This design was run with a modified .lib file in place of the original IHP SG13G2 PDK's. Gate delays, capacitances and power were changed (see the excerpt below), so these are not the results of the original IHP SG13G2. The PDK's .lef, .gds and wire RC files are unchanged.

## config.mk

```make
export PLATFORM = ihp-sg13g2
export DESIGN_NAME = sw_dma_writer
export DESIGN_NICKNAME = d
export VERILOG_FILES = /design/src/rtl/sw_dma_writer_pkg.sv /design/src/rtl/sw_dma_writer_csr.sv /design/src/rtl/sw_dma_writer.sv
export SDC_FILE = /design/constraint.sdc
export NUM_CORES = 1
export LEC_CHECK = 0
export BUFFER_PORTS_ARGS = -buffer_cell sg13g2_buf_1
export CAP_MARGIN = 20
export CORE_MARGIN = 25
export CORE_UTILIZATION = 61
export DETAILED_ROUTE_END_ITERATION = 7
export GPL_ROUTABILITY_DRIVEN = 0
export HOLD_SLACK_MARGIN = 0.03
export LIB_FILES = /design/modified/sg13g2_stdcell_typ_1p20V_25C.lib
export PLACE_DENSITY = 0.88
export SYNTH_ARGS = -nofsm -noshare
export SYNTH_HDL_FRONTEND = slang
export SYNTH_HIERARCHICAL = 1
export SYNTH_SLANG_ARGS = --single-unit
```

## constraint.sdc

```tcl
create_clock -name clk -period 2.5 [get_ports clk]
set_clock_uncertainty 0.1 [all_clocks]
set_input_delay 0.375 -clock clk [delete_from_list [all_inputs] [get_ports clk]]
set_output_delay 0.375 -clock clk [all_outputs]
set_load 0.005 [all_outputs]
```

## src/rtl/sw_dma_writer_pkg.sv

```systemverilog
// Shared definitions for the switch-sampling write DMA: CSR word offsets,
// CTRL/STATUS bit positions and the engine state encoding.
package sw_dma_writer_pkg;

    // CSR word offsets on the slave port
    localparam logic [1:0] CSR_DST    = 2'd0;
    localparam logic [1:0] CSR_COUNT  = 2'd1;
    localparam logic [1:0] CSR_CTRL   = 2'd2;
    localparam logic [1:0] CSR_STATUS = 2'd3;

    // CTRL bits: go and abort are strobes, irq_en is stored
    localparam int CTRL_GO     = 0;
    localparam int CTRL_ABORT  = 1;
    localparam int CTRL_IRQ_EN = 2;

    // STATUS bits: remaining word count sits in the upper half-word
    localparam int STATUS_BUSY    = 0;
    localparam int STATUS_DONE    = 1;
    localparam int STATUS_REM_LSB = 16;

    typedef enum logic {
        IDLE = 1'b0,
        XFER = 1'b1
    } state_t;

endpackage

```

## src/rtl/sw_dma_writer_csr.sv

```systemverilog
// CSR slave for the write DMA: DST/COUNT/CTRL storage, STATUS readback and
// decode of the self-clearing go/abort strobes and the STATUS done-clear.
module sw_dma_writer_csr
    import sw_dma_writer_pkg::*;
#(
    parameter int ADDR_W = 32,
    parameter int CNT_W  = 16
) (
    input  logic              clk,
    input  logic              reset_n,
    input  logic [1:0]        avs_address,
    input  logic              avs_read,
    input  logic              avs_write,
    input  logic [31:0]       avs_writedata,
    output logic [31:0]       avs_readdata,
    input  logic              busy,
    input  logic              done,
    input  logic [CNT_W-1:0]  remaining,
    output logic [ADDR_W-1:0] dst,
    output logic [CNT_W-1:0]  count,
    output logic              irq_en,
    output logic              go,
    output logic              abort,
    output logic              status_clr
);

    logic [ADDR_W-1:0] dst_q, dst_d;
    logic [CNT_W-1:0]  count_q, count_d;
    logic              irq_en_q, irq_en_d;
    logic [31:0]       rdata_q, rdata_d;

    // Strobes act on the same edge the write is sampled, so they never read back
    assign go         = avs_write && (avs_address == CSR_CTRL) && avs_writedata[CTRL_GO];
    assign abort      = avs_write && (avs_address == CSR_CTRL) && avs_writedata[CTRL_ABORT];
    assign status_clr = avs_write && (avs_address == CSR_STATUS);

    assign dst          = dst_q;
    assign count        = count_q;
    assign irq_en       = irq_en_q;
    assign avs_readdata = rdata_q;

    // Register updates (DST/COUNT frozen while busy) and the readLatency=1 read mux
    always_comb begin
        dst_d    = dst_q;
        count_d  = count_q;
        irq_en_d = irq_en_q;
        rdata_d  = '0;
        if (avs_write) begin
            case (avs_address)
                CSR_DST:   if (!busy) dst_d = {avs_writedata[ADDR_W-1:2], 2'b00};
                CSR_COUNT: if (!busy) count_d = avs_writedata[CNT_W-1:0];
                CSR_CTRL:  irq_en_d = avs_writedata[CTRL_IRQ_EN];
                default:   ;
            endcase
        end
        if (avs_read) begin
            case (avs_address)
                CSR_DST:   rdata_d = 32'(dst_q);
                CSR_COUNT: rdata_d = 32'(count_q);
                CSR_CTRL:  rdata_d[CTRL_IRQ_EN] = irq_en_q;
                default: begin
                    rdata_d[STATUS_BUSY] = busy;
                    rdata_d[STATUS_DONE] = done;
                    rdata_d[31:STATUS_REM_LSB] = 16'(remaining);
                end
            endcase
        end
    end

    // CSR storage and registered read data
    always_ff @(posedge clk or negedge reset_n) begin
        if (!reset_n) begin
            dst_q    <= '0;
            count_q  <= '0;
            irq_en_q <= 1'b0;
            rdata_q  <= '0;
        end else begin
            dst_q    <= dst_d;
            count_q  <= count_d;
            irq_en_q <= irq_en_d;
            rdata_q  <= rdata_d;
        end
    end

endmodule

```

## src/rtl/sw_dma_writer.sv

```systemverilog
// Write DMA: streams {seq, sample} words to consecutive word addresses on an
// Avalon-MM master after the HPS programs DST/COUNT and writes go.
module sw_dma_writer
    import sw_dma_writer_pkg::*;
#(
    parameter int ADDR_W   = 32,
    parameter int CNT_W    = 16,
    parameter int SAMPLE_W = 10
) (
    input  logic                clk,
    input  logic                reset_n,
    input  logic [1:0]          avs_address,
    input  logic                avs_read,
    input  logic                avs_write,
    input  logic [31:0]         avs_writedata,
    output logic [31:0]         avs_readdata,
    output logic [ADDR_W-1:0]   avm_address,
    output logic                avm_write,
    output logic [31:0]         avm_writedata,
    output logic [3:0]          avm_byteenable,
    input  logic                avm_waitrequest,
    input  logic [SAMPLE_W-1:0] sample,
    output logic                irq,
    output logic                dbg_state
);

    localparam int SEQ_W = 32 - SAMPLE_W;

    // Handshake: a beat is presented while avm_write=1 with address/data held
    // constant; it is accepted on an edge where avm_waitrequest=0, and only then
    // may the next beat (or the drop of avm_write) appear.

    state_t              state_q, state_d;
    logic [ADDR_W-1:0]   addr_q, addr_d;
    logic [CNT_W-1:0]    rem_q, rem_d, rem_dec;
    logic [SEQ_W-1:0]    seq_q, seq_d;
    logic [SAMPLE_W-1:0] samp_q, samp_d;
    logic                done_q, done_d;
    logic                abort_pend_q, abort_pend_d;
    logic                write_q, write_d;

    logic [ADDR_W-1:0]   dst;
    logic [CNT_W-1:0]    count;
    logic                irq_en, go, abort, status_clr, busy, accept;

    assign busy           = (state_q == XFER);
    assign accept         = write_q && !avm_waitrequest;
    assign rem_dec        = rem_q - CNT_W'(1);
    assign avm_write      = write_q;
    assign avm_address    = addr_q;
    assign avm_writedata  = {seq_q, samp_q};
    assign avm_byteenable = 4'hF;
    assign irq            = done_q && irq_en;
    assign dbg_state      = busy;

    sw_dma_writer_csr #(
        .ADDR_W (ADDR_W),
        .CNT_W  (CNT_W)
    ) u_csr (
        .clk           (clk),
        .reset_n       (reset_n),
        .avs_address   (avs_address),
        .avs_read      (avs_read),
        .avs_write     (avs_write),
        .avs_writedata (avs_writedata),
        .avs_readdata  (avs_readdata),
        .busy          (busy),
        .done          (done_q),
        .remaining     (rem_q),
        .dst           (dst),
        .count         (count),
        .irq_en        (irq_en),
        .go            (go),
        .abort         (abort),
        .status_clr    (status_clr)
    );

    // Next-state logic: start on go, advance on every accepted beat, stop on
    // the last beat or the first acceptance after an abort request
    always_comb begin
        state_d      = state_q;
        addr_d       = addr_q;
        rem_d        = rem_q;
        seq_d        = seq_q;
        samp_d       = samp_q;
        done_d       = done_q;
        abort_pend_d = abort_pend_q;
        write_d      = write_q;
        case (state_q)
            IDLE: begin
                abort_pend_d = 1'b0;
                if (status_clr) done_d = 1'b0;
                if (go) begin
                    if (count != '0) begin
                        state_d = XFER;
                        write_d = 1'b1;
                        addr_d  = dst;
                        rem_d   = count;
                        seq_d   = '0;
                        samp_d  = sample;
                        done_d  = 1'b0;
                    end else begin
                        done_d = 1'b1;
                    end
                end
            end
            XFER: begin
                if (abort) abort_pend_d = 1'b1;
                if (accept) begin
                    addr_d = addr_q + ADDR_W'(4);
                    rem_d  = rem_dec;
                    seq_d  = seq_q + SEQ_W'(1);
                    samp_d = sample;
                    if (rem_dec == '0 || abort_pend_q || abort) begin
                        state_d      = IDLE;
                        write_d      = 1'b0;
                        done_d       = 1'b1;
                        abort_pend_d = 1'b0;
                    end
                end
            end
            default: state_d = IDLE;
        endcase
    end

    // FSM and datapath registers; reset drops avm_write immediately
    always_ff @(posedge clk or negedge reset_n) begin
        if (!reset_n) begin
            state_q      <= IDLE;
            addr_q       <= '0;
            rem_q        <= '0;
            seq_q        <= '0;
            samp_q       <= '0;
            done_q       <= 1'b0;
            abort_pend_q <= 1'b0;
            write_q      <= 1'b0;
        end else begin
            state_q      <= state_d;
            addr_q       <= addr_d;
            rem_q        <= rem_d;
            seq_q        <= seq_d;
            samp_q       <= samp_d;
            done_q       <= done_d;
            abort_pend_q <= abort_pend_d;
            write_q      <= write_d;
        end
    end

endmodule

```

## ihp-sg13g2_excerpts/config.mk

```make
# Some lines of ihp-sg13g2/config.mk
# The design's config.mk overrides what is set with ?=.
export DONT_USE_CELLS += \
sg13g2_lgcp_1 \
sg13g2_sighold \
sg13g2_slgcp_1 \
sg13g2_dfrbp_2
export MIN_ROUTING_LAYER    ?= Metal2
export MAX_ROUTING_LAYER    ?= Metal5
```

## ihp-sg13g2_excerpts/tech.lef

```lef
# Some lines of ihp-sg13g2/lef/sg13g2_tech.lef
LAYER Metal1
  TYPE ROUTING ;
  DIRECTION HORIZONTAL ;
  PITCH 0.42 ;
  WIDTH 0.16 ;
END Metal1
LAYER Metal2
  TYPE ROUTING ;
  DIRECTION VERTICAL ;
  PITCH 0.48 ;
  WIDTH 0.20 ;
END Metal2
LAYER Metal3
  TYPE ROUTING ;
  DIRECTION HORIZONTAL ;
  PITCH 0.42 ;
  WIDTH 0.20 ;
END Metal3
LAYER Metal4
  TYPE ROUTING ;
  DIRECTION VERTICAL ;
  PITCH 0.48 ;
  WIDTH 0.20 ;
END Metal4
LAYER Metal5
  TYPE ROUTING ;
  DIRECTION HORIZONTAL ;
  PITCH 0.42 ;
  WIDTH 0.20 ;
END Metal5
# Some lines of ihp-sg13g2/lef/sg13g2_stdcell.lef
SITE CoreSite
  CLASS CORE ;
  SIZE 0.48 BY 3.78 ;
END CoreSite
```

## ihp-sg13g2_excerpts/setRC.tcl

```tcl
# Some lines of ihp-sg13g2/setRC.tcl
# kohm/um and pF/um, for estimates until the routed wires are extracted.
set_layer_rc -layer Metal2 -resistance 2.53519E-03 -capacitance 1.69121E-04
set_layer_rc -layer Metal3 -resistance 1.54329E-03 -capacitance 1.82832E-04
set_layer_rc -layer Metal4 -resistance 6.31424E-04 -capacitance 1.66454E-04
set_layer_rc -layer Metal5 -resistance 6.84051E-04 -capacitance 8.57431E-05
set_wire_rc -signal -resistance 2.07259E-03 -capacitance 1.73072E-04
set_wire_rc -clock -resistance 2.48603E-03 -capacitance 1.44812E-04
```

## ihp-sg13g2_excerpts/modified/cells.lib

```liberty
/* modified .lib (not the original values) */
/* Excerpt of the modified library that the flow read. It holds, for a selection of cell families,
   the type with the most total area after synthesis of the first run. Some cells of the worst setup
   path after layout of the first run are included. Some of that path's arcs have their delay table,
   with only the index points near the path's slews and loads. Further tables are examples, with
   their first few index points only. Everything else is left out. */
/* /design/modified/sg13g2_stdcell_typ_1p20V_25C.lib (modified) */
library (sg13g2_stdcell_typ_1p20V_25C) {
  delay_model : table_lookup;
  capacitive_load_unit (1,pf);
  leakage_power_unit : "1pW";
  time_unit : "1ns";
  voltage_unit : "1V";
  nom_voltage : 1.2;
  power_lut_template (POWER_7x7ds1) {
    variable_1 : input_transition_time;
    variable_2 : total_output_net_capacitance;
  }
  lu_table_template (TIMING_DELAY_7x7ds1) {
    variable_1 : input_net_transition;
    variable_2 : total_output_net_capacitance;
  }
  power_lut_template (passive_POWER_7x1ds1) {
    variable_1 : input_transition_time;
  }
  cell (sg13g2_a22oi_1) {
    area : 10.8486;
    cell_leakage_power : 195.8;
    pin (Y) {
      direction : "output";
      function : "!((A1*A2)+(B1*B2))";
      max_capacitance : 0.3;
      timing () {
        related_pin : "A1";
        timing_sense : negative_unate;
        timing_type : combinational;
        cell_rise (TIMING_DELAY_7x7ds1) {
          index_1 ("0.0186, 0.0966, 0.174");
          index_2 ("0.001, 0.0234, 0.039");
          values ( \
            "0.0443417, 0.152151, 0.226108", \
            "0.067263, 0.179462, 0.253724", \
            "0.0808934, 0.202195, 0.277121" \
          );
        }
      }
    }
    pin (A1) {
      direction : "input";
      capacitance : 0.00288636;
    }
    pin (A2) {
      direction : "input";
      capacitance : 0.00287899;
    }
    pin (B1) {
      direction : "input";
      capacitance : 0.00282522;
    }
    pin (B2) {
      direction : "input";
      capacitance : 0.00280431;
    }
  }
  cell (sg13g2_and2_1) {
    area : 9.072;
    pin (X) {
      direction : "output";
      function : "(A*B)";
      max_capacitance : 0.3;
      timing () {
        related_pin : "B";
        timing_sense : positive_unate;
        timing_type : combinational;
        cell_rise (TIMING_DELAY_7x7ds1) {
          index_1 ("0.0186, 0.0966");
          index_2 ("0.001, 0.0234");
          values ( \
            "0.0510224, 0.100589", \
            "0.073283, 0.123418" \
          );
        }
      }
    }
    pin (A) {
      direction : "input";
      capacitance : 0.00348331;
    }
    pin (B) {
      direction : "input";
      capacitance : 0.00347448;
    }
  }
  cell (sg13g2_and3_2) {
    area : 12.7008;
    pin (X) {
      direction : "output";
      function : "(A*B*C)";
      max_capacitance : 0.6;
      timing () {
        related_pin : "A";
        timing_sense : positive_unate;
        timing_type : combinational;
        cell_rise (TIMING_DELAY_7x7ds1) {
          index_1 ("0.0186, 0.0966, 0.174, 0.3294");
          index_2 ("0.001, 0.0468");
          values ( \
            "0.0806825, 0.14446", \
            "0.105614, 0.169872", \
            "0.125387, 0.19077", \
            "0.155604, 0.223686" \
          );
        }
      }
    }
    pin (A) {
      direction : "input";
      capacitance : 0.00349961;
    }
    pin (B) {
      direction : "input";
      capacitance : 0.00345783;
    }
    pin (C) {
      direction : "input";
      capacitance : 0.00346314;
    }
  }
  cell (sg13g2_and4_1) {
    area : 14.5152;
    cell_leakage_power : 246.093;
    pin (X) {
      direction : "output";
      function : "(A*B*C*D)";
      max_capacitance : 0.3;
    }
    pin (A) {
      direction : "input";
      capacitance : 0.00324658;
    }
    pin (B) {
      direction : "input";
      capacitance : 0.00341923;
    }
    pin (C) {
      direction : "input";
      capacitance : 0.00341293;
    }
    pin (D) {
      direction : "input";
      capacitance : 0.00342384;
    }
  }
  cell (sg13g2_buf_1) {
    area : 7.2576;
    cell_leakage_power : 251.523;
    pin (X) {
      direction : "output";
      function : "A";
      max_capacitance : 0.3;
      timing () {
        related_pin : "A";
        timing_sense : positive_unate;
        timing_type : combinational;
        cell_rise (TIMING_DELAY_7x7ds1) {
          index_1 ("0.0186, 0.0966, 0.174, 0.3294, 0.6408");
          index_2 ("0.0234, 0.039, 0.0648");
          values ( \
            "0.0957114, 0.13188, 0.19158", \
            "0.123859, 0.160086, 0.219693", \
            "0.141747, 0.177905, 0.237612", \
            "0.168244, 0.204334, 0.263772", \
            "0.206677, 0.242457, 0.301819" \
          );
        }
      }
    }
    pin (A) {
      direction : "input";
      capacitance : 0.00210495;
    }
  }
  cell (sg13g2_dfrbpq_1) {
    area : 48.9888;
    cell_leakage_power : 985.296;
    pin (Q) {
      direction : "output";
      function : "IQ";
      max_capacitance : 0.3;
      timing () {
        related_pin : "CLK";
        timing_sense : non_unate;
        timing_type : rising_edge;
        cell_rise (TIMING_DELAY_7x7ds1) {
          index_1 ("0.0186, 0.0966, 0.174");
          index_2 ("0.001, 0.0234, 0.039");
          values ( \
            "0.12036, 0.170598, 0.203951", \
            "0.14929, 0.199971, 0.233413", \
            "0.169055, 0.219643, 0.253077" \
          );
        }
      }
    }
    pin (CLK) {
      direction : "input";
      capacitance : 0.00293586;
      internal_power () {
        rise_power (passive_POWER_7x1ds1) {
          index_1 ("0.0186, 0.0966");
          values ( \
            "0.0112677, 0.0108737" \
          );
        }
      }
    }
    pin (D) {
      direction : "input";
      capacitance : 0.0015048;
    }
    pin (RESET_B) {
      direction : "input";
      capacitance : 0.00539186;
    }
    ff (IQ,IQN) {
      clear : "RESET_B'";
      clocked_on : "CLK";
      next_state : "D";
    }
  }
  cell (sg13g2_inv_1) {
    area : 5.4432;
    cell_leakage_power : 112.146;
    pin (Y) {
      direction : "output";
      function : "!(A)";
      max_capacitance : 0.3;
      timing () {
        related_pin : "A";
        timing_sense : negative_unate;
        timing_type : combinational;
        cell_fall (TIMING_DELAY_7x7ds1) {
          index_1 ("0.0966, 0.174");
          index_2 ("0.001, 0.0234");
          values ( \
            "0.0293663, 0.087209", \
            "0.037301, 0.112402" \
          );
        }
      }
    }
    pin (A) {
      direction : "input";
      capacitance : 0.00387106;
    }
  }
  cell (sg13g2_mux2_1) {
    area : 18.144;
    cell_leakage_power : 623.238;
    pin (X) {
      direction : "output";
      function : "(!S*A0)+(S*A1)";
      max_capacitance : 0.3;
      timing () {
        related_pin : "A0";
        timing_sense : positive_unate;
        timing_type : combinational;
        cell_rise (TIMING_DELAY_7x7ds1) {
          index_1 ("0.0186, 0.0966, 0.174");
          index_2 ("0.001, 0.0234, 0.039");
          values ( \
            "0.0839835, 0.159055, 0.206242", \
            "0.121735, 0.19716, 0.24445", \
            "0.147425, 0.2238, 0.271242" \
          );
        }
      }
      internal_power () {
        related_pin : "S";
        rise_power (POWER_7x7ds1) {
          index_1 ("0.0186, 0.0966, 0.174");
          index_2 ("0.001, 0.0234");
          values ( \
            "0.0119813, 0.0124837", \
            "0.0118608, 0.0123377", \
            "0.0118196, 0.012203" \
          );
        }
      }
    }
    pin (A0) {
      direction : "input";
      capacitance : 0.00339227;
    }
    pin (A1) {
      direction : "input";
      capacitance : 0.00351922;
    }
    pin (S) {
      direction : "input";
      capacitance : 0.00616138;
    }
  }
  cell (sg13g2_nand2_1) {
    area : 7.2576;
    cell_leakage_power : 134.055;
    pin (Y) {
      direction : "output";
      function : "!(A*B)";
      max_capacitance : 0.3;
      timing () {
        related_pin : "B";
        timing_sense : negative_unate;
        timing_type : combinational;
        cell_fall (TIMING_DELAY_7x7ds1) {
          index_1 ("0.0966, 0.174");
          index_2 ("0.001, 0.0234");
          values ( \
            "0.0525311, 0.145253", \
            "0.0650947, 0.172796" \
          );
        }
      }
    }
    pin (A) {
      direction : "input";
      capacitance : 0.00285707;
    }
    pin (B) {
      direction : "input";
      capacitance : 0.00294834;
    }
  }
  cell (sg13g2_nor2_1) {
    area : 7.2576;
    cell_leakage_power : 123.556;
    pin (Y) {
      direction : "output";
      function : "!(A+B)";
      max_capacitance : 0.3;
      timing () {
        related_pin : "B";
        timing_sense : negative_unate;
        timing_type : combinational;
        cell_rise (TIMING_DELAY_7x7ds1) {
          index_1 ("0.0186, 0.0966");
          index_2 ("0.0234, 0.039, 0.0648");
          values ( \
            "0.107446, 0.165105, 0.259957", \
            "0.13004, 0.187764, 0.282981" \
          );
        }
      }
      internal_power () {
        related_pin : "B";
        rise_power (POWER_7x7ds1) {
          index_1 ("0.0186, 0.0966");
          index_2 ("0.001, 0.0234");
          values ( \
            "0.00313466, 0.00372097", \
            "0.0030176, 0.00336552" \
          );
        }
      }
    }
    pin (A) {
      direction : "input";
      capacitance : 0.00395288;
    }
    pin (B) {
      direction : "input";
      capacitance : 0.00379478;
    }
  }
  cell (sg13g2_nor2b_1) {
    area : 9.072;
    pin (Y) {
      direction : "output";
      function : "!(A+!B_N)";
      max_capacitance : 0.3;
      timing () {
        related_pin : "B_N";
        timing_sense : positive_unate;
        timing_type : combinational;
        cell_rise (TIMING_DELAY_7x7ds1) {
          index_1 ("0.0186, 0.0966");
          index_2 ("0.001, 0.0234");
          values ( \
            "0.04601, 0.130047", \
            "0.0674746, 0.15167" \
          );
        }
      }
    }
    pin (A) {
      direction : "input";
      capacitance : 0.00380052;
    }
    pin (B_N) {
      direction : "input";
      capacitance : 0.00294571;
    }
  }
  cell (sg13g2_o21ai_1) {
    area : 9.072;
    cell_leakage_power : 221.62;
    pin (Y) {
      direction : "output";
      function : "!((A1+A2)*B1)";
      max_capacitance : 0.3;
      timing () {
        related_pin : "A1";
        timing_sense : negative_unate;
        timing_type : combinational;
        cell_rise (TIMING_DELAY_7x7ds1) {
          index_1 ("0.0186, 0.0966");
          index_2 ("0.001, 0.0234, 0.039");
          values ( \
            "0.0401049, 0.134176, 0.19859", \
            "0.057209, 0.153619, 0.218203" \
          );
        }
      }
    }
    pin (A1) {
      direction : "input";
      capacitance : 0.00472017;
    }
    pin (A2) {
      direction : "input";
      capacitance : 0.00467684;
    }
    pin (B1) {
      direction : "input";
      capacitance : 0.00449348;
    }
  }
  cell (sg13g2_or4_1) {
    area : 14.5152;
    cell_leakage_power : 307.79;
    pin (X) {
      direction : "output";
      function : "(A+B+C+D)";
      max_capacitance : 0.3;
      timing () {
        related_pin : "A";
        timing_sense : positive_unate;
        timing_type : combinational;
        cell_rise (TIMING_DELAY_7x7ds1) {
          index_1 ("0.0186, 0.0966, 0.174");
          index_2 ("0.001, 0.0234, 0.039");
          values ( \
            "0.0682255, 0.138563, 0.18319", \
            "0.111736, 0.181919, 0.226561", \
            "0.141803, 0.213233, 0.257713" \
          );
        }
      }
    }
    pin (A) {
      direction : "input";
      capacitance : 0.00346772;
    }
    pin (B) {
      direction : "input";
      capacitance : 0.00334618;
    }
    pin (C) {
      direction : "input";
      capacitance : 0.00330228;
    }
    pin (D) {
      direction : "input";
      capacitance : 0.00319227;
    }
  }
  cell (sg13g2_tiehi) {
    area : 7.2576;
    cell_leakage_power : 109.745;
    pin (L_HI) {
      direction : "output";
      function : "1";
    }
  }
  cell (sg13g2_xor2_1) {
    area : 14.5152;
    cell_leakage_power : 382.571;
    pin (X) {
      direction : "output";
      function : "(A^B)";
      max_capacitance : 0.3;
      timing () {
        related_pin : "A";
        timing_sense : non_unate;
        timing_type : combinational;
        cell_rise (TIMING_DELAY_7x7ds1) {
          index_1 ("0.0186, 0.0966, 0.174");
          index_2 ("0.001, 0.0234");
          values ( \
            "0.0434574, 0.141094", \
            "0.0646313, 0.165588", \
            "0.077589, 0.186206" \
          );
        }
      }
    }
    pin (A) {
      direction : "input";
      capacitance : 0.00804338;
    }
    pin (B) {
      direction : "input";
      capacitance : 0.00718985;
    }
  }
}
```

(results with the modified .lib)
After elaboration in Yosys (flattened, before gate mapping)
Cells that the tools add are included.

operators by class
  bitwise operators = 1
  reductions and logical operators = 20
  add/subtract/negate cells = 3
  equality and inequality tests = 8
  mux-type cells = 41

operator list
  kind                                                    number
  2-to-1 mux 32 bit                                       4
  2-to-1 mux 22 bit                                       3
  one-hot mux 16 bit (2 select lines)                     2
  one-hot mux 32 bit (2 select lines)                     1
  2-to-1 mux 16 bit                                       3
  one-hot mux 22 bit (2 select lines)                     1
  adder 32 x 3 -> 32 bit (second input constant)          1
  2-to-1 mux 10 bit                                       3
  one-hot mux 13 bit (2 select lines)                     1
  adder 22 x 1 -> 22 bit (second input constant)          1
  one-hot mux 10 bit (2 select lines)                     1
  logical NOT 16 bit                                      1
  2-to-1 mux 1 bit                                        16
  nonzero test 16 bit                                     1
  subtractor 16 x 1 -> 16 bit (second input constant)     1
  AND reduction 3 bit                                     4
  one-hot mux 1 bit (2 select lines)                      4
  logical AND 1 bit                                       6
  equality test 2 bit (second input constant)             2
  inequality test 2 x 1 -> 1 bit (second input constant)  2
  inequality test 2 bit (second input constant)           2
  one-hot mux 2 bit (2 select lines)                      1
  AND reduction 4 bit                                     1
  OR reduction 2 bit                                      2
  8 further kinds                                         9

word-level totals
  bits of input ports = 49
  output and inout port bits = 103
  word-level logic and storage cells = 85
  bits in registers = 163

Depth between registers and ports, before layout
Gate-level depths: netlist of the first run.

  depth in word-level cells = 7
  gate-level depth with buffers = 11

Modules after synthesis
The synthesis of the first run kept the hierarchy.

modules (own cells, without submodules)
  module             cells an instance  area an instance (um2)  sequential area each (um2)  instances
  sw_dma_writer      557                8633.9                  4115.1                      1
  sw_dma_writer_csr  239                5794.6                  3870.1                      1

Least setup slack after synthesis of the first run
No wires, ideal clock.

  path type = input to register
  start point = in avs_address[1]
  end point = reg samp_q[3]
  setup slack = 1031 ps
  buffers on the path = 3
  arrival = 1275 ps
  stages on the path = 9
  cells stage by stage = buf_4 and3_2 and2_1 nor2b_1 inv_1 o21ai_1 buf_1 buf_2 mux2_1

on the way
  cells in the longest elaborated chain, start to end = 5

RTL lines
  element                                 RTL line                 RTL
  start: declaration                      sw_dma_writer.sv:12      input logic [1:0] avs_address,
  equality test 2 bit                     sw_dma_writer_csr.sv:33  assign go = avs_write && (avs_address == CSR_CTRL) && avs_writedata[CTRL_GO];
  logical AND 1 bit (2 in series)         sw_dma_writer_csr.sv:33
  via go                                  sw_dma_writer.sv:44      logic irq_en, go, abort, status_clr, busy, accept;
  inequality test 2 bit (no source line)  -
  AND reduction 3 bit (no source line)    -
  end signal: assignment                  sw_dma_writer.sv:142     samp_q <= samp_d;
  end: declaration                        sw_dma_writer.sv:37      logic [SAMPLE_W-1:0] samp_q, samp_d;

The timed path passes the listed nets, and every way through them passes these cells.
A chain may end at the register's enable or synchronous reset.

Final worst setup path of the first run
  start point = in avs_address[1]
  end point = reg addr_q[21] (netlist: avm_address[21])

on the way
  cells in the longest elaborated chain, start to end = 5

RTL lines
  element                                 RTL line                 RTL
  equality test 2 bit                     sw_dma_writer_csr.sv:33
  logical AND 1 bit (2 in series)         sw_dma_writer_csr.sv:33
  via go                                  sw_dma_writer.sv:44
  inequality test 2 bit (no source line)  -
  AND reduction 3 bit (no source line)    -
  end signal: assignment                  sw_dma_writer.sv:139     addr_q <= addr_d;
  end: declaration                        sw_dma_writer.sv:34      logic [ADDR_W-1:0] addr_q, addr_d;

The timed path passes the listed nets, and every way through them passes these cells.

Cells and area after synthesis of the first run, for the excerpt's cell types
cells by type
  cell                           number  area of all instances (um2)
  dfrbpq_1                       163     7985.2
  mux2_1                         66      1197.5
  nor2_1                         71      515.3
  nand2_1                        68      493.5
  o21ai_1                        47      426.4
  a22oi_1                        39      423.1
  buf_1                          45      326.6
  inv_1                          43      234.1
  nor2b_1                        20      181.4
  xor2_1                         10      145.2
  and4_1                         8       116.1
  and2_1                         11      99.8
  or4_1                          4       58.1
  and3_2                         1       12.7
  tiehi                          1       7.3
  types not in the excerpt (22)  199     2206.3
  all cells                      796     14428.4

Slew, load and delay along the final worst setup path of the first run
Loads are pin plus wire capacitance. Wire resistance can move a delay away from a plain table lookup.

start of the path
  path type = input to register
  arrival at the input port = 0.3750 ns

arc by arc
  cell     arc       edges         wire delay to the input (ns)  input slew (ns)  load capacitance (pF)  arc delay (ns)
  buf_1    A to X    rise to rise  0.0001                        0.0002           0.0411                 0.1298
  and3_2   A to X    rise to rise  0.0003                        0.1433           0.0206                 0.1452
  and2_1   B to X    rise to rise  0.0003                        0.0489           0.0148                 0.0903
  nor2b_1  B_N to Y  rise to rise  0.0001                        0.0512           0.0166                 0.1133
  inv_1    A to Y    rise to fall  0.0001                        0.1013           0.0108                 0.0557
  nor2_1   B to Y    fall to rise  0.0001                        0.0401           0.0485                 0.2054
  buf_1    A to X    rise to rise  0.0012                        0.2601           0.0455                 0.2066
  buf_1    A to X    rise to rise  0.0009                        0.1585           0.0404                 0.1772
  nand2_1  B to Y    rise to fall  0.0007                        0.1413           0.0078                 0.0906
  nand3_1  A to Y    fall to rise  0.0001                        0.0591           0.0053                 0.0458

at the end point
  arrival = 1.6388 ns
  required time = 2.5950 ns
  setup slack = 0.9562 ns

(results with the modified .lib)
==> results by stage, run 1 <==
Outcome:
- The run finished, with violations left.
- The final reports fail on fanout limit.

Setup path:
- STA puts the critical path data arrival time at 1.64 ns.
- STA classifies the critical path endpoint as a flip-flop.
- The class of the most critical setup path is input port to flip-flop.
- STA puts the critical path data required time at ~2.6 ns.
- The launching element type of the critical path is an input port.
- Of all nets on the critical path, the largest fanout is 8.

Routing:
- The average wire length per cell after detail routing is between 30 and 40 um.
- The number of nets with antenna violations after detailed routing is 0.
- For this block, the via count after detailed routing is 6,778.
- After detailed routing, the total wire length is 32,300 um.
- In the detailed route, the total length drawn on Metal4 is 1780 um.
- The count of TritonRoute iterations in the first routing pass is 4.
- Using the TritonRoute via totals, the vias-per-cell ratio works out to 6.69.
- The detailed router put a total of 16,700 um of wire on Metal2.
- In this run, the number of DRC markers left after iteration 0 of detailed routing was 513.
- After detailed routing, the number of remaining DRC violations is 0.
- Routed signal wires occupy layers up through Metal5.
- Wire segments on Metal3 add up to roughly 14,000 um in the final route.

Global route:
- The via count of the first global-routing pass is 6,775.
- Global routing finished with a remaining overflow of 0.
- The wire length of the first global-routing pass is 49,200 um.
- The pin count of the biggest net entering global routing is 17.
- The initial antenna violation count is 0.
- Global routing used 10.3% of the available tracks.

Finish:
- Fill cells in the final layout number 944.
- After routing the design area is 17,000 um^2.
- The number of diodes is 0.
- The area of the multi-input gates is ~5600 um^2.
- The proportion of layout cells with a drive suffix above 1 is 6.02%.
- Across the whole layout, storage elements account for 7990 um^2.
- For this run, the post-layout net count is 1,061.
- The layout-stage area growth over the synthesis result is 17.9%.

Worst hold path:
- The path class of the tightest hold or removal check is flip-flop to flip-flop.

Placed design:
- The half-perimeter wire length after placement is 25,100 um.
- In this run the cell area measured after placement is 15,500 um^2.
- The count of input and output buffers is 147.
- Timing analysis after detailed placement gives a worst setup slack of 0.683 ns.

Clock tree:
- The number of clock buffers inserted by TritonCTS is 49.
- The number of clock sinks is between 150 and 200.
- The post-cts resize count is 0.
- The cell chosen for the clock root is sg13g2_buf_8.
- The number of levels the H-tree was split into is 5.
- The insertion delay of the later-clocked pin in the worst-skew pair is 0.29 ns.
- In this run the deepest clock path goes through 3 buffers.
- Once the clock tree was built, the setup fixing pass inserted 0 buffers.
- The hold buffer count at cts is 0.
- The clock slew at the register clock pins of the worst setup and hold paths is roughly 0.020 ns.
- TritonCTS built the clock tree.

STA:
- The max-fanout violation count was 1.
- The worst pin sits at a relative slew slack of between 80% and 90%.
- At the pin with the least slew margin, the transition time is about 0.4 ns.
- Setup repair after global routing left no endpoint under its margin.
- After routing, the total negative slack on setup checks comes to 0 ns.
- Setup violations remaining at the end of the flow were counted as 0.
- The number of slew-limit violations in the final report is 0.
- The share of the cycle needed by the critical path after routing is 61.8%.
- Setup slack closes at around 0.96 ns.
- The minimum period implied by the final worst setup slack is 1.54 ns.
- The number of hold violations in the final report is 0.
- The maximum achievable frequency is 0.648 GHz.
- The minimum hold slack is 0.139 ns.

Power:
- VDD sags by at most 5710 uV.
- The design draws 10.2 mW.
- In this run the static leakage power is ~1000 nW.
- For this design the ratio of total power to cell area is 600 nW/um^2.

Floorplanning:
- Once the floorplan was initialized, standard cells occupied 62.3% of the core.
- The tap cell count is 0.
- The full die area is 41,500 um^2.
- The core box area is approximately 23,000 um^2.
- During I/O placement, the number of pins put on the boundary was 152.
- The floorplan step set the die width to 204 um.
- The vertical die dimension is 204 um.
- In this run the core area contains 40 standard-cell rows.

Synth:
- The synthesized netlist devotes about a tenth of its cell area to compound gates.
- The post-synthesis average cell area is 18.1 um^2.
- The number of warnings printed during yosys synthesis is 4.
- The total of flip-flops plus latches after synthesis is about 160.
- The xor/xnor cell area share of the yosys netlist is between 1.5 and 2%.
- The portion of the post-synthesis area used by sequential elements is 55.3%.
- Summing the areas of all and, or, nand and nor instances in the mapped netlist gives a little under a fifth of the synthesized area.
- The number of instances in the synthesized netlist is between 700 and 800.
- After synthesis, the netlist uses 37 different library cells.
- The library cell occupying the most area in the post-synthesis netlist is sg13g2_dfrbpq_1.
- Multiplexer cells account for 8.30% of the synthesized area.
- The top cell type by area accounts for 55.3% of the synthesized area.
- By area the synthesized netlist is led by sg13g2_dfrbpq_1 55%, sg13g2_mux2_1 8.3%, sg13g2_nor2_1 3.6%, sg13g2_nand2_1 3.4%, sg13g2_o21ai_1 3.0%.
- The dominant combinational cell family by area after synthesis is simple AND/OR/NAND/NOR gates.
- After synthesis the cells add up to between 10,000 and 15,000 um^2.

Flow run:
- The number of maximum-capacitance constraint violations is 0.
registers in the layout (all words and copies together) (netlist names), 10 cells and up:
register and cells:
u_csr/count 16, avm_address 32, rem_q 16, samp_q 10, seq_q 22, u_csr/dst 30
u_csr/avs_readdata 32
Yosys cell counts, drive strengths merged:
cell      n
o21ai    47
buf      64
xor2     10
tiehi     1
nand3    39
nand2    68
or4       4
a22oi    39
nand3b    3
or2       4
or3       2
dfrbpq  163
and2     11
a21oi    40
inv      44
nor4     16
tielo     1
a221oi   14
nor3     18
nor2b    20
a21o      2
and3      9
mux2     66
nand2b    7
xnor2     7
and4      8
nand4    16
nor2     73
area by class of cell:
type | count | share of cell area (%)
Sequential cell | 163 | 46.9
Tie cell | 6 | 0.256
Timing Repair Buffer | 225 | 9.61
Clock buffer | 52 | 9.10
Multi-Input combinational cell | 523 | 32.6
Inverter | 44 | 1.48
where the power goes:
part           switching, mW  internal, mW
Combinational          0.879         0.951
Sequential             0.678          4.85
Clock                  0.840          2.01
Total                   2.40          7.81
metal layers:
layer   global-route usage [%]  vias up
Metal1                       -     3340
Metal2                    26.6     3120
Metal3                    15.4      303
Metal4                   0.411       15
Metal5                       0        -
logic make-up after synthesis:
group / Yosys count
simple gates: 298
buf+inv: 108
flops: 163
xor+xnor: 17
compound gates: 142
other cells: 2
mux: 66
critical path: stages:
cell and delay (ns):
sg13g2_buf_1 0.13, sg13g2_and3_2 0.15, sg13g2_and2_1 0.09, sg13g2_nor2b_1 0.11, sg13g2_inv_1 0.06, sg13g2_nor2_1 0.21, sg13g2_buf_1 0.21, sg13g2_buf_1 0.18
sg13g2_nand2_1 0.09, sg13g2_nand3_1 0.05
metrics by stage:
stage	utilization (%)	instances
finish	73.5	1013
global route	73.5	1013
CTS	73.5	1013
detailed placement	66.8	961
global placement	66.8	961
floorplan	-	800
layout by cell type, fill, tap and decap left out, types with 8 or more instances in the layout:
| cell type | count |
|---|---|
| sg13g2_nand3_1 | 39 |
| sg13g2_and3_1 | 8 |
| sg13g2_mux2_1 | 66 |
| sg13g2_inv_1 | 43 |
| sg13g2_a221oi_1 | 14 |
| sg13g2_a22oi_1 | 39 |
| sg13g2_buf_16 | 16 |
| sg13g2_nor4_1 | 13 |
| sg13g2_o21ai_1 | 47 |
| sg13g2_buf_8 | 33 |
| sg13g2_nor3_1 | 18 |
| sg13g2_and2_1 | 11 |
| sg13g2_buf_1 | 224 |
| sg13g2_xor2_1 | 10 |
| sg13g2_nand2_1 | 68 |
| sg13g2_and4_1 | 8 |
| sg13g2_nor2b_1 | 20 |
| sg13g2_nand4_1 | 16 |
| sg13g2_dfrbpq_1 | 163 |
| sg13g2_nor2_1 | 71 |
| sg13g2_a21oi_1 | 40 |
worst paths after layout:
| path | startpoint | depth (start not counted) | to | slack (ns) |
|---|---|---|---|---|
| max in group asynchronous | reset_n | 4 | u_csr/dst[14] | 1.34 |
| setup reg to reg | avm_address[2] | 7 | avm_address[27] | 0.97 |
| hold / removal | seq_q[5] | 2 | seq_q[5] | 0.14 |
| min in group asynchronous | reset_n | 1 | avm_write | 0.28 |
| hold reg to reg | seq_q[5] | 2 | seq_q[5] | 0.14 |
| setup / recovery | avs_address[1] | 10 | avm_address[21] | 0.96 |
(Power assumes the default switching activity.)
==> inputs of run 2 (changes only) <==
--- a/config.mk
+++ b/config.mk
@@ -5,15 +5,16 @@
 export SDC_FILE = /design/constraint.sdc
 export NUM_CORES = 1
 export LEC_CHECK = 0
+export ABC_AREA = 1
 export BUFFER_PORTS_ARGS = -buffer_cell sg13g2_buf_1
 export CAP_MARGIN = 20
 export CORE_MARGIN = 25
-export CORE_UTILIZATION = 61
+export CORE_UTILIZATION = 50
 export DETAILED_ROUTE_END_ITERATION = 7
 export GPL_ROUTABILITY_DRIVEN = 0
 export HOLD_SLACK_MARGIN = 0.03
 export LIB_FILES = /design/modified/sg13g2_stdcell_typ_1p20V_25C.lib
-export PLACE_DENSITY = 0.88
+export PLACE_DENSITY = 0.78
 export SYNTH_ARGS = -nofsm -noshare
 export SYNTH_HDL_FRONTEND = slang
 export SYNTH_HIERARCHICAL = 1
==> constraint.sdc (replaced) <==
create_clock -name clk -period 1.3 [get_ports clk]
set_clock_uncertainty 0.1 [all_clocks]
set_input_delay 0.195 -clock clk [delete_from_list [all_inputs] [get_ports clk]]
set_output_delay 0.195 -clock clk [all_outputs]
set_load 0.005 [all_outputs]
(results with the modified .lib)
==> run 2 against run 1 <==
  * The flow finishes with violations (fanout limit, setup timing)
  * Sequential share of layout area decreased by 5.1 points
  * Synthesized area fell by 4.4%
  * Register-to-register slack worse by 1.3 ns
  * Via count up 12%
==> results by stage, run 2 <==
Synth:
- The post-synthesis average cell area is 17.0 um^2 (-6.4%).
- The simple logic cell fraction of the synthesized area is 16.5% (-1.9 points).
- The number of warnings printed during yosys synthesis came to 4 (unchanged).
- In the synthesized netlist the dominant register cell turns out to be sg13g2_dfrbpq_1.
- The compound-gate portion of the synthesized area is 14.0% (+4.0 points).
- Ranked by instance count, the synthesized netlist is headed by 163 x sg13g2_dfrbpq_1, 95 x sg13g2_nand2_1, 95 x sg13g2_nor2_1.
- After synthesis, the cell types taking the most area are sg13g2_dfrbpq_1 58%, sg13g2_o21ai_1 5.7%, sg13g2_nand2_1 5.0%, sg13g2_nor2_1 5.0%, sg13g2_a22oi_1 4.5%.
- Of all cell types, the one taking the most synthesized area is sg13g2_dfrbpq_1.
- The total of flip-flops plus latches after synthesis is 163 (unchanged).
- The top cell type's share of synthesized area was 57.9% (+2.6 points).
- The portion of the post-synthesis area used by sequential elements was 57.9% (+2.6 points).
- The most frequent cell after synthesis is sg13g2_dfrbpq_1.
- The distinct cell type count of the synthesized netlist is 32 (-14%).
- The combined area of all synthesized cells is 13,800 um^2 (-4.4%).
- The xor/xnor cell area share of the yosys netlist was 2.21% (+0.50 points).
- The number of instances in the synthesized netlist is 813 (+2.1%).
- The proportion of synthesized area in mux cells came to 1.71% (-6.6 points).
- The dominant combinational cell family by area after synthesis is simple AND/OR/NAND/NOR gates.

Finish:
- The proportion of layout cells with a drive suffix above 1 is 16.1% (+10 points).
- The number of fill cells in the layout is 1,164 (+23%).
- The end-of-flow core utilization is 71.1% (-2.4 points).
- Leaving out fill and tap cells, the most frequent cells in the layout are 349 x sg13g2_buf_1, 152 x sg13g2_dfrbpq_1, 87 x sg13g2_o21ai_1.
- The post-layout instance count excluding filler cells is 1,277 (+26%).
- The final instance area was 19,100 um^2 (+12%).
- The post-layout net count is 1,322 (+25%).
- The leading cell type in the layout, fill and taps excluded is sg13g2_buf_1.
- The number of diodes is 0 (unchanged).
- The area growth from synthesis to layout is 38.7%.

Power:
- The maximum VDD drop is 20,600 uV (+260%).
- The static power due to leakage is 1260 nW (+27%).
- The areal power density over the cells was 1050 nW/um^2 (+75%).
- The total power was 20.1 mW (+97%).

STA:
- Timing would allow up to approximately 0.60 GHz.
- Setup repair after global routing could not meet its margin everywhere.
- The slew at the pin closest to its max-slew limit is 0.307 ns (-0.0933 ns).
- The total negative setup slack was -4.36 ns (-4.36 ns).
- The minimum hold slack is 0.0889 ns (-0.0499 ns).
- The max-fanout violation count was 1 (unchanged).
- The number of hold violations in the final report is 0 (unchanged).
- The minimum period implied by the final worst setup slack is 1.67 ns.
- The worst path setup slack after routing is -0.370 ns (-1.33 ns).
- The count of final setup violators is 24 (+24).
- The number of slew-limit violations in the final report was 0 (unchanged).
- The worst path uses 128% of the clock period.
- The max-slew headroom at the worst pin is 87.7% (+3.7 points).

Setup path:
- The maximum fanout count along the critical path came to 4 (-4).
- The data arrival time of the critical path is 1.77 ns (+0.13 ns).
- The class of the most critical setup path is flip-flop to flip-flop.
- The critical path required time is 1.40 ns (-1.20 ns).
- The critical path endpoint category is a flip-flop.
- The launching element type of the critical path is a flip-flop.

Global route:
- The wire length of the first global-routing pass is 53,400 um (+8.5%).
- The pin count of the biggest net entering global routing came to 17 (unchanged).
- The Metal2 capacity usage during global routing came to 24.9% (-1.7 points).
- The sum of overflow across all layers after global routing is 0 (unchanged).
- The fraction of Metal4 tracks used by global routing is 0.759% (+0.35 points).
- The initial antenna violation count is 0 (unchanged).
- The global routing stage identified its most utilized layer as Metal2.
- The via count of the first global-routing pass was 7,647 (+13%).
- The total global-route track usage is 9.83% (-0.47 points).
- The fraction of Metal3 tracks used by global routing is 14.8% (-0.60 points).

Floorplanning:
- The full die area is 46,700 um^2 (+12%).
- The chip width came to 216 um (+6.0%).
- The starting utilization of the core area is 51.2% (-11 points).
- The floorplan row count is 43 (+7.5%).
- The tap cell count was 0 (unchanged).
- The core box area is 26,900 um^2 (+16%).
- The vertical die dimension is 216 um (+6.0%).
- The number of placed I/O pins was 152 (unchanged).

Routing:
- The via count normalized by instance count is 5.92 (-12%).
- The via count is 7,561 (+12%).
- The initial DRC count is 552 (+7.6%).
- The number of nets with antenna violations after detailed routing came to 0 (unchanged).
- The count of TritonRoute iterations in the first routing pass is 5 (+1).
- The number of DRC violations after detailed routing is 0 (unchanged).
- The total wirelength of the detailed-routed design is 35,000 um (+8.4%).
- The average wire length per cell after detail routing came to 27.4 um (-14%).

Flow run:
- The number of maximum-capacitance constraint violations came to 0 (unchanged).

Clock tree:
- The number of clock sinks is 163 (unchanged).
- The CTS tree is done.
- The cell chosen for the clock root is sg13g2_buf_8.
- The insertion delay of the later-clocked pin in the worst-skew pair is 0.29 ns (about the same).
- The number of clock buffers inserted by TritonCTS is 49 (unchanged).
- The number of levels the H-tree was split into is 5 (unchanged).
- The clock slew at the register clock pins of the worst setup and hold paths is 0.02 ns (about the same).
- The maximum buffer depth of the clock tree came to 3 (unchanged).

Placed design:
- The count of input and output buffers is 147 (unchanged).
- The cell area after placement was 16,100 um^2 (+4.1%).
- The placement-stage worst setup slack is -0.364 ns (-1.05 ns).
- The half-perimeter wire length after placement came to 24,600 um (-2.2%).
- The instance count after placement with tap cells included is 1,119 (+16%).

Outcome:
- The flow ran to the end, but the final reports show violations.
- The final reports fail on fanout limit, setup timing.

Worst hold path:
- The class of the tightest hold or removal check is input port to flip-flop.
## run 2: changes by cell type after synthesis, moves of 18 or more
cell / delta
sg13g2_a22oi_1: +18
sg13g2_nand3_1: -27
sg13g2_o21ai_1: +40
sg13g2_buf_1: -18
sg13g2_nor2_1: +24
sg13g2_nand2_1: +27
sg13g2_inv_1: +48
sg13g2_mux2_1: -53
## run 2: power by group
part | internal, mW | total, mW | switching (mW)
logic | 2.19 | 4.57 | 2.38
clock network | 3.90 | 5.54 | 1.65
registers | 9.15 | 9.95 | 0.799
total | 15.2 | 20.1 | 4.82
## run 2: layout make-up
type | instances | area [um^2] | share of cell area (%)
repair buffers | 450 | 3960 | 20.7
flip-flops and latches | 163 | 8010 | 41.8
inverters | 93 | 579 | 3.03
tie cells | 6 | 43.5 | 0.228
clock buffers | 55 | 1570 | 8.20
multi-input cells | 510 | 4980 | 26.0
## run 2: what timing repair did
item,4_1_cts,5_1_grt
setup endpoints to repair,57,48
hold endpoints to repair,60,0
cloned,0,0
setup buffers,108,20
hold buffers,44,0
pin swaps,24,21
gates resized for setup,32,49
## run 2: logic make-up (layout without fill, tap and decap cells)
| kind of cell | after synthesis | count (layout) |
|---|---|---|
| mux | 13 | 13 |
| simple gates | 277 | 277 |
| xor+xnor | 21 | 21 |
| compound gates | 199 | 199 |
| flops | 163 | 163 |
| buf+inv | 138 | 598 |
| other cells | 2 | 6 |
## run 2: path summary, 6_finish.rpt
kind / startpoint / endpoint / slack (ns) / cells after the start
min in group asynchronous: reset_n / avm_address[20] / 0.27 / 2
min: avm_waitrequest / abort_pend_q / 0.09 / 5
max: avm_address[3] / avm_address[31] / -0.37 / 18
max reg2reg: avm_address[3] / avm_address[31] / -0.37 / 18
max in group asynchronous: reset_n / avm_address[28] / 0.59 / 3
min reg2reg: u_csr/dst[9] / u_csr/dst[9] / 0.13 / 2
## run 2: per-layer routing
metal | part of all wire [%] | wire, um
Metal2 | 52 | 18100
Metal3 | 43 | 15000
Metal4 | 5.5 | 1930
Metal5 | 0.040 | 14
## run 2: worst max-delay path, stage by stage, from the launching register on
cell and delay (ns):
sg13g2_dfrbpq_2 0.14, sg13g2_nand2_2 0.05, sg13g2_nor3_2 0.05, sg13g2_nand3_1 0.12, sg13g2_nor3_2 0.07, sg13g2_nand3_1 0.08
sg13g2_buf_4 0.08, sg13g2_nor3_2 0.05, sg13g2_nand3_1 0.11, sg13g2_nor3_2 0.06, sg13g2_nand3_1 0.11, sg13g2_nor3_2 0.06
sg13g2_nand3_1 0.12, sg13g2_nor3_2 0.11, sg13g2_nand2_2 0.11, sg13g2_nor2_2 0.05, sg13g2_nor2b_2 0.02, sg13g2_nor3_2 0.05
sg13g2_o21ai_1 0.03
==> inputs of run 3 (changes only) <==
--- a/config.mk
+++ b/config.mk
@@ -7,14 +7,14 @@
 export LEC_CHECK = 0
 export ABC_AREA = 1
 export BUFFER_PORTS_ARGS = -buffer_cell sg13g2_buf_1
-export CAP_MARGIN = 20
 export CORE_MARGIN = 25
-export CORE_UTILIZATION = 50
+export CORE_UTILIZATION = 51
+export CTS_BUF_LIST = sg13g2_buf_8
 export DETAILED_ROUTE_END_ITERATION = 7
 export GPL_ROUTABILITY_DRIVEN = 0
 export HOLD_SLACK_MARGIN = 0.03
 export LIB_FILES = /design/modified/sg13g2_stdcell_typ_1p20V_25C.lib
-export PLACE_DENSITY = 0.78
+export PLACE_DENSITY = 0.79
 export SYNTH_ARGS = -nofsm -noshare
 export SYNTH_HDL_FRONTEND = slang
 export SYNTH_HIERARCHICAL = 1
==> constraint.sdc (replaced) <==
create_clock -name clk -period 1.35 [get_ports clk]
set_clock_uncertainty 0.1 [all_clocks]
set_input_delay 0.2025 -clock clk [delete_from_list [all_inputs] [get_ports clk]]
set_output_delay 0.2025 -clock clk [all_outputs]
set_load 0.005 [all_outputs]
(results with the modified .lib)
==> run 3 against run 2 <==
  * The flow still finishes with violations (fanout limit, setup timing)
  * Critical path depth decreased by 1
  * Highest routed layer unchanged
  * Sequential share of layout area up 1.3 points
  * Flip-flop and latch count stayed put
  * Design area decreased by 3.1%
  * Power decreased by 10%
  * Critical path type unchanged
==> results by stage, run 3 (synthesis gave the netlist of run 2 again) <==
Finish:
- The number of fill cells in the layout was 1,190 (+2.2%).
- The end-of-flow core utilization came to 69.7% (-1.4 points).
- From synthesis to final layout, the design area changed by 34.5%.
- The leading cell type in the layout, fill and taps excluded is sg13g2_buf_1.
- The post-layout net count is 1,309 (-0.98%).
- The post-layout instance count excluding filler cells was 1,263 (-1.1%).
- The number of diodes came to 0 (unchanged).
- The final instance area is 18,500 um^2 (-3.1%).
- The proportion of layout cells with a drive suffix above 1 came to 14.5% (-1.6 points).
- In the layout the commonest cells are 358 x sg13g2_buf_1, 156 x sg13g2_dfrbpq_1, 87 x sg13g2_o21ai_1.

Clock tree:
- The number of levels the H-tree was split into was 5 (unchanged).
- The tree is rooted in a sg13g2_buf_8.
- The maximum buffer depth of the clock tree is 3 (unchanged).
- The insertion delay of the later-clocked pin in the worst-skew pair is 0.24 ns (-0.05 ns).
- TritonCTS built the clock tree.
- The clock slew at the register clock pins of the worst setup and hold paths is 0.02 ns (about the same).
- The number of clock buffers inserted by TritonCTS is 49 (unchanged).
- The number of clock sinks is 163 (unchanged).

Routing:
- The number of nets with antenna violations after detailed routing is 0 (unchanged).
- The count of TritonRoute iterations in the first routing pass is 5 (unchanged).
- The total wirelength of the detailed-routed design was 34,100 um (-2.7%).
- The via count came to 7,377 (-2.4%).
- The wire length on Metal2 is 17,700 um (-2.1%).
- The average wire length per cell after detail routing came to 27.0 um (-1.6%).
- The number of DRC violations after detailed routing came to 0 (unchanged).
- The Metal3 wire length came to 14,600 um (-2.7%).
- The initial DRC count is 460 (-17%).
- The via count normalized by instance count is 5.84 (-1.4%).
- The wire length on Metal4 is 1770 um (-8.4%).
- Signal routing reaches up to Metal5.

Placed design:
- The count of input and output buffers came to 147 (unchanged).
- The instance count after placement with tap cells included is 1,115 (-0.36%).
- The placement-stage worst setup slack came to -0.334 ns (+0.0308 ns).
- The half-perimeter wire length after placement came to 24,500 um (-0.11%).
- The cell area after placement is 16,000 um^2 (-0.59%).

STA:
- The worst path setup slack after routing is -0.308 ns (+0.0623 ns).
- Setup repair after global routing could not meet its margin everywhere.
- The total negative setup slack is -3.39 ns (+0.976 ns).
- The minimum period implied by the final worst setup slack came to 1.66 ns (-0.0123 ns).
- The slew at the pin closest to its max-slew limit is 0.230 ns (-0.0771 ns).
- The share of the cycle needed by the critical path after routing is 123% (-5.7 points).
- The minimum hold slack came to 0.0576 ns (-0.0313 ns).
- The count of final setup violators is 20 (-17%).
- The number of slew-limit violations in the final report is 0 (unchanged).
- The number of hold violations in the final report is 0 (unchanged).
- The max-slew headroom at the worst pin is 90.8% (+3.1 points).
- The maximum achievable frequency is 0.603 GHz (+0.74%).
- The max-fanout violation count was 1 (unchanged).

Floorplanning:
- The full die area was 46,000 um^2 (-1.5%).
- The number of placed I/O pins was 152 (unchanged).
- The tap cell count came to 0 (unchanged).
- The floorplan row count came to 43 (unchanged).
- The chip width is 214 um (-0.76%).
- The core box area is 26,600 um^2 (-1.2%).
- The starting utilization of the core area is 51.8% (+0.60 points).
- The vertical die dimension is 214 um (-0.76%).

Setup path:
- The cell occurring most often along the worst timing path is sg13g2_nor3_2.
- The critical path required time came to 1.40 ns (about the same).
- The worst setup path is captured at a flip-flop.
- The standard cell with the maximum stage delay on the critical path is sg13g2_dfrbpq_2.
- The class of the most critical setup path is flip-flop to flip-flop.
- The critical path's largest stage delay was 0.14 ns (about the same).
- STA classifies the critical path startpoint as a flip-flop.
- The maximum fanout count along the critical path came to 4 (unchanged).
- The family with the most delay on the worst path is simple AND/OR/NAND/NOR gates.
- The data arrival time of the critical path came to 1.71 ns (-0.06 ns).
- The signal on the critical path passes through nand2_2 -> nor3_2 -> nand3_1 -> nor3_2 -> nand3_1 -> buf_4 -> nor3_2 -> nand3_1 -> nor3_2 -> nand3_1 -> nor3_2 -> nand3_1 -> nor3_2 -> nand2_2 -> nor2_2 -> xnor2_1 -> o21ai_1.
- The total buffers and inverters traversed by the critical path is 1 (unchanged).

Power:
- The static power due to leakage is 1250 nW (-0.73%).
- The share of total power consumed by net switching was 24.6% (+0.57 points).
- The areal power density over the cells is 970 nW/um^2 (-7.5%).
- The combinational share of power came to 23.2% (+0.4 points).
- The reported net switching power is 4.43 mW (-8.2%).
- The maximum VDD drop is 13,100 uV (-37%).
- The share of total power in sequential cells is 53.2% (+3.6 points).
- The cell-internal power is 13.6 mW (-11%).
- The total power was 18.0 mW (-10%).
- The clock group share of total power is 23.6% (-4.0 points).

Global route:
- The via count of the first global-routing pass is 7,521 (-1.6%).
- The total global-route track usage is 10.0% (+0.17 points).
- The initial antenna violation count is 0 (unchanged).
- The sum of overflow across all layers after global routing came to 0 (unchanged).
- The pin count of the biggest net entering global routing came to 17 (unchanged).
- The wire length of the first global-routing pass was 52,300 um (-2.0%).

Outcome:
- The flow ran to the end, but the final reports show violations.
- The final reports fail on fanout limit, setup timing.

Worst hold path:
- The class of the tightest hold or removal check is input port to flip-flop.

Flow run:
- The number of maximum-capacitance constraint violations is 0 (unchanged).
run 3: changes by cell type in the layout (fill, tap and decap cells not counted), moves of 5 or more:
cell | before | now
sg13g2_buf_1 | 349 | 358
sg13g2_buf_16 | 16 | 0
sg13g2_buf_2 | 40 | 28
sg13g2_buf_4 | 15 | 3
sg13g2_buf_8 | 41 | 60
sg13g2_dlygate4sd3_1 | 44 | 37
sg13g2_inv_1 | 80 | 85
run 3: routing by layer:
metal / vias up / GRT usage [%]
Metal4: 4 / 0.501
Metal2: 3407 / 25.6
Metal3: 230 / 15.1
Metal5: - / 0
Metal1: 3736 / -
run 3: timing repair:
action                     CTS  global route
setup buffers              110            18
gates resized for setup     34            43
pin swaps                   17            23
hold buffers                35             2
hold endpoints to repair    50             2
setup endpoints to repair   54            57
run 3: final timing paths:
kind                                   endpoint  cells after the start      startpoint  slack (ns)
worst max-delay path            avm_address[28]                     17  avm_address[3]       -0.31
min in group asynchronous          u_csr/dst[7]                      2         reset_n        0.26
worst max register to register  avm_address[28]                     17  avm_address[3]       -0.31
worst min register to register     u_csr/dst[8]                      2    u_csr/dst[8]        0.13
max in group asynchronous       avm_address[22]                      4         reset_n        0.56
worst min-delay path                  samp_q[5]                      2       sample[5]        0.06
run 3: final cells by class:
| class | count | area (um^2) | area share (%) |
|---|---|---|---|
| sequential | 163 | 8000 | 43.1 |
| multi-input combinational | 510 | 4980 | 26.8 |
| timing repair buffer | 437 | 3760 | 20.3 |
| clock buffer | 49 | 1160 | 6.23 |
| inverter | 93 | 582 | 3.14 |
| tie | 6 | 43.5 | 0.235 |
| clock inverter | 5 | 27.2 | 0.147 |
run 3: power groups by stage:
stage / Clock [mW] / Sequential [mW] / Combinational [mW]
final: 4.24 / 9.57 / 4.17
after global routing: 4.48 / 9.69 / 4.58
after CTS: 4.25 / 9.55 / 4.05
after detailed placement: 0 / 9.55 / 3.82
after global placement: 0 / 9.50 / 3.74
after floorplan: 0 / 9.49 / 2.22
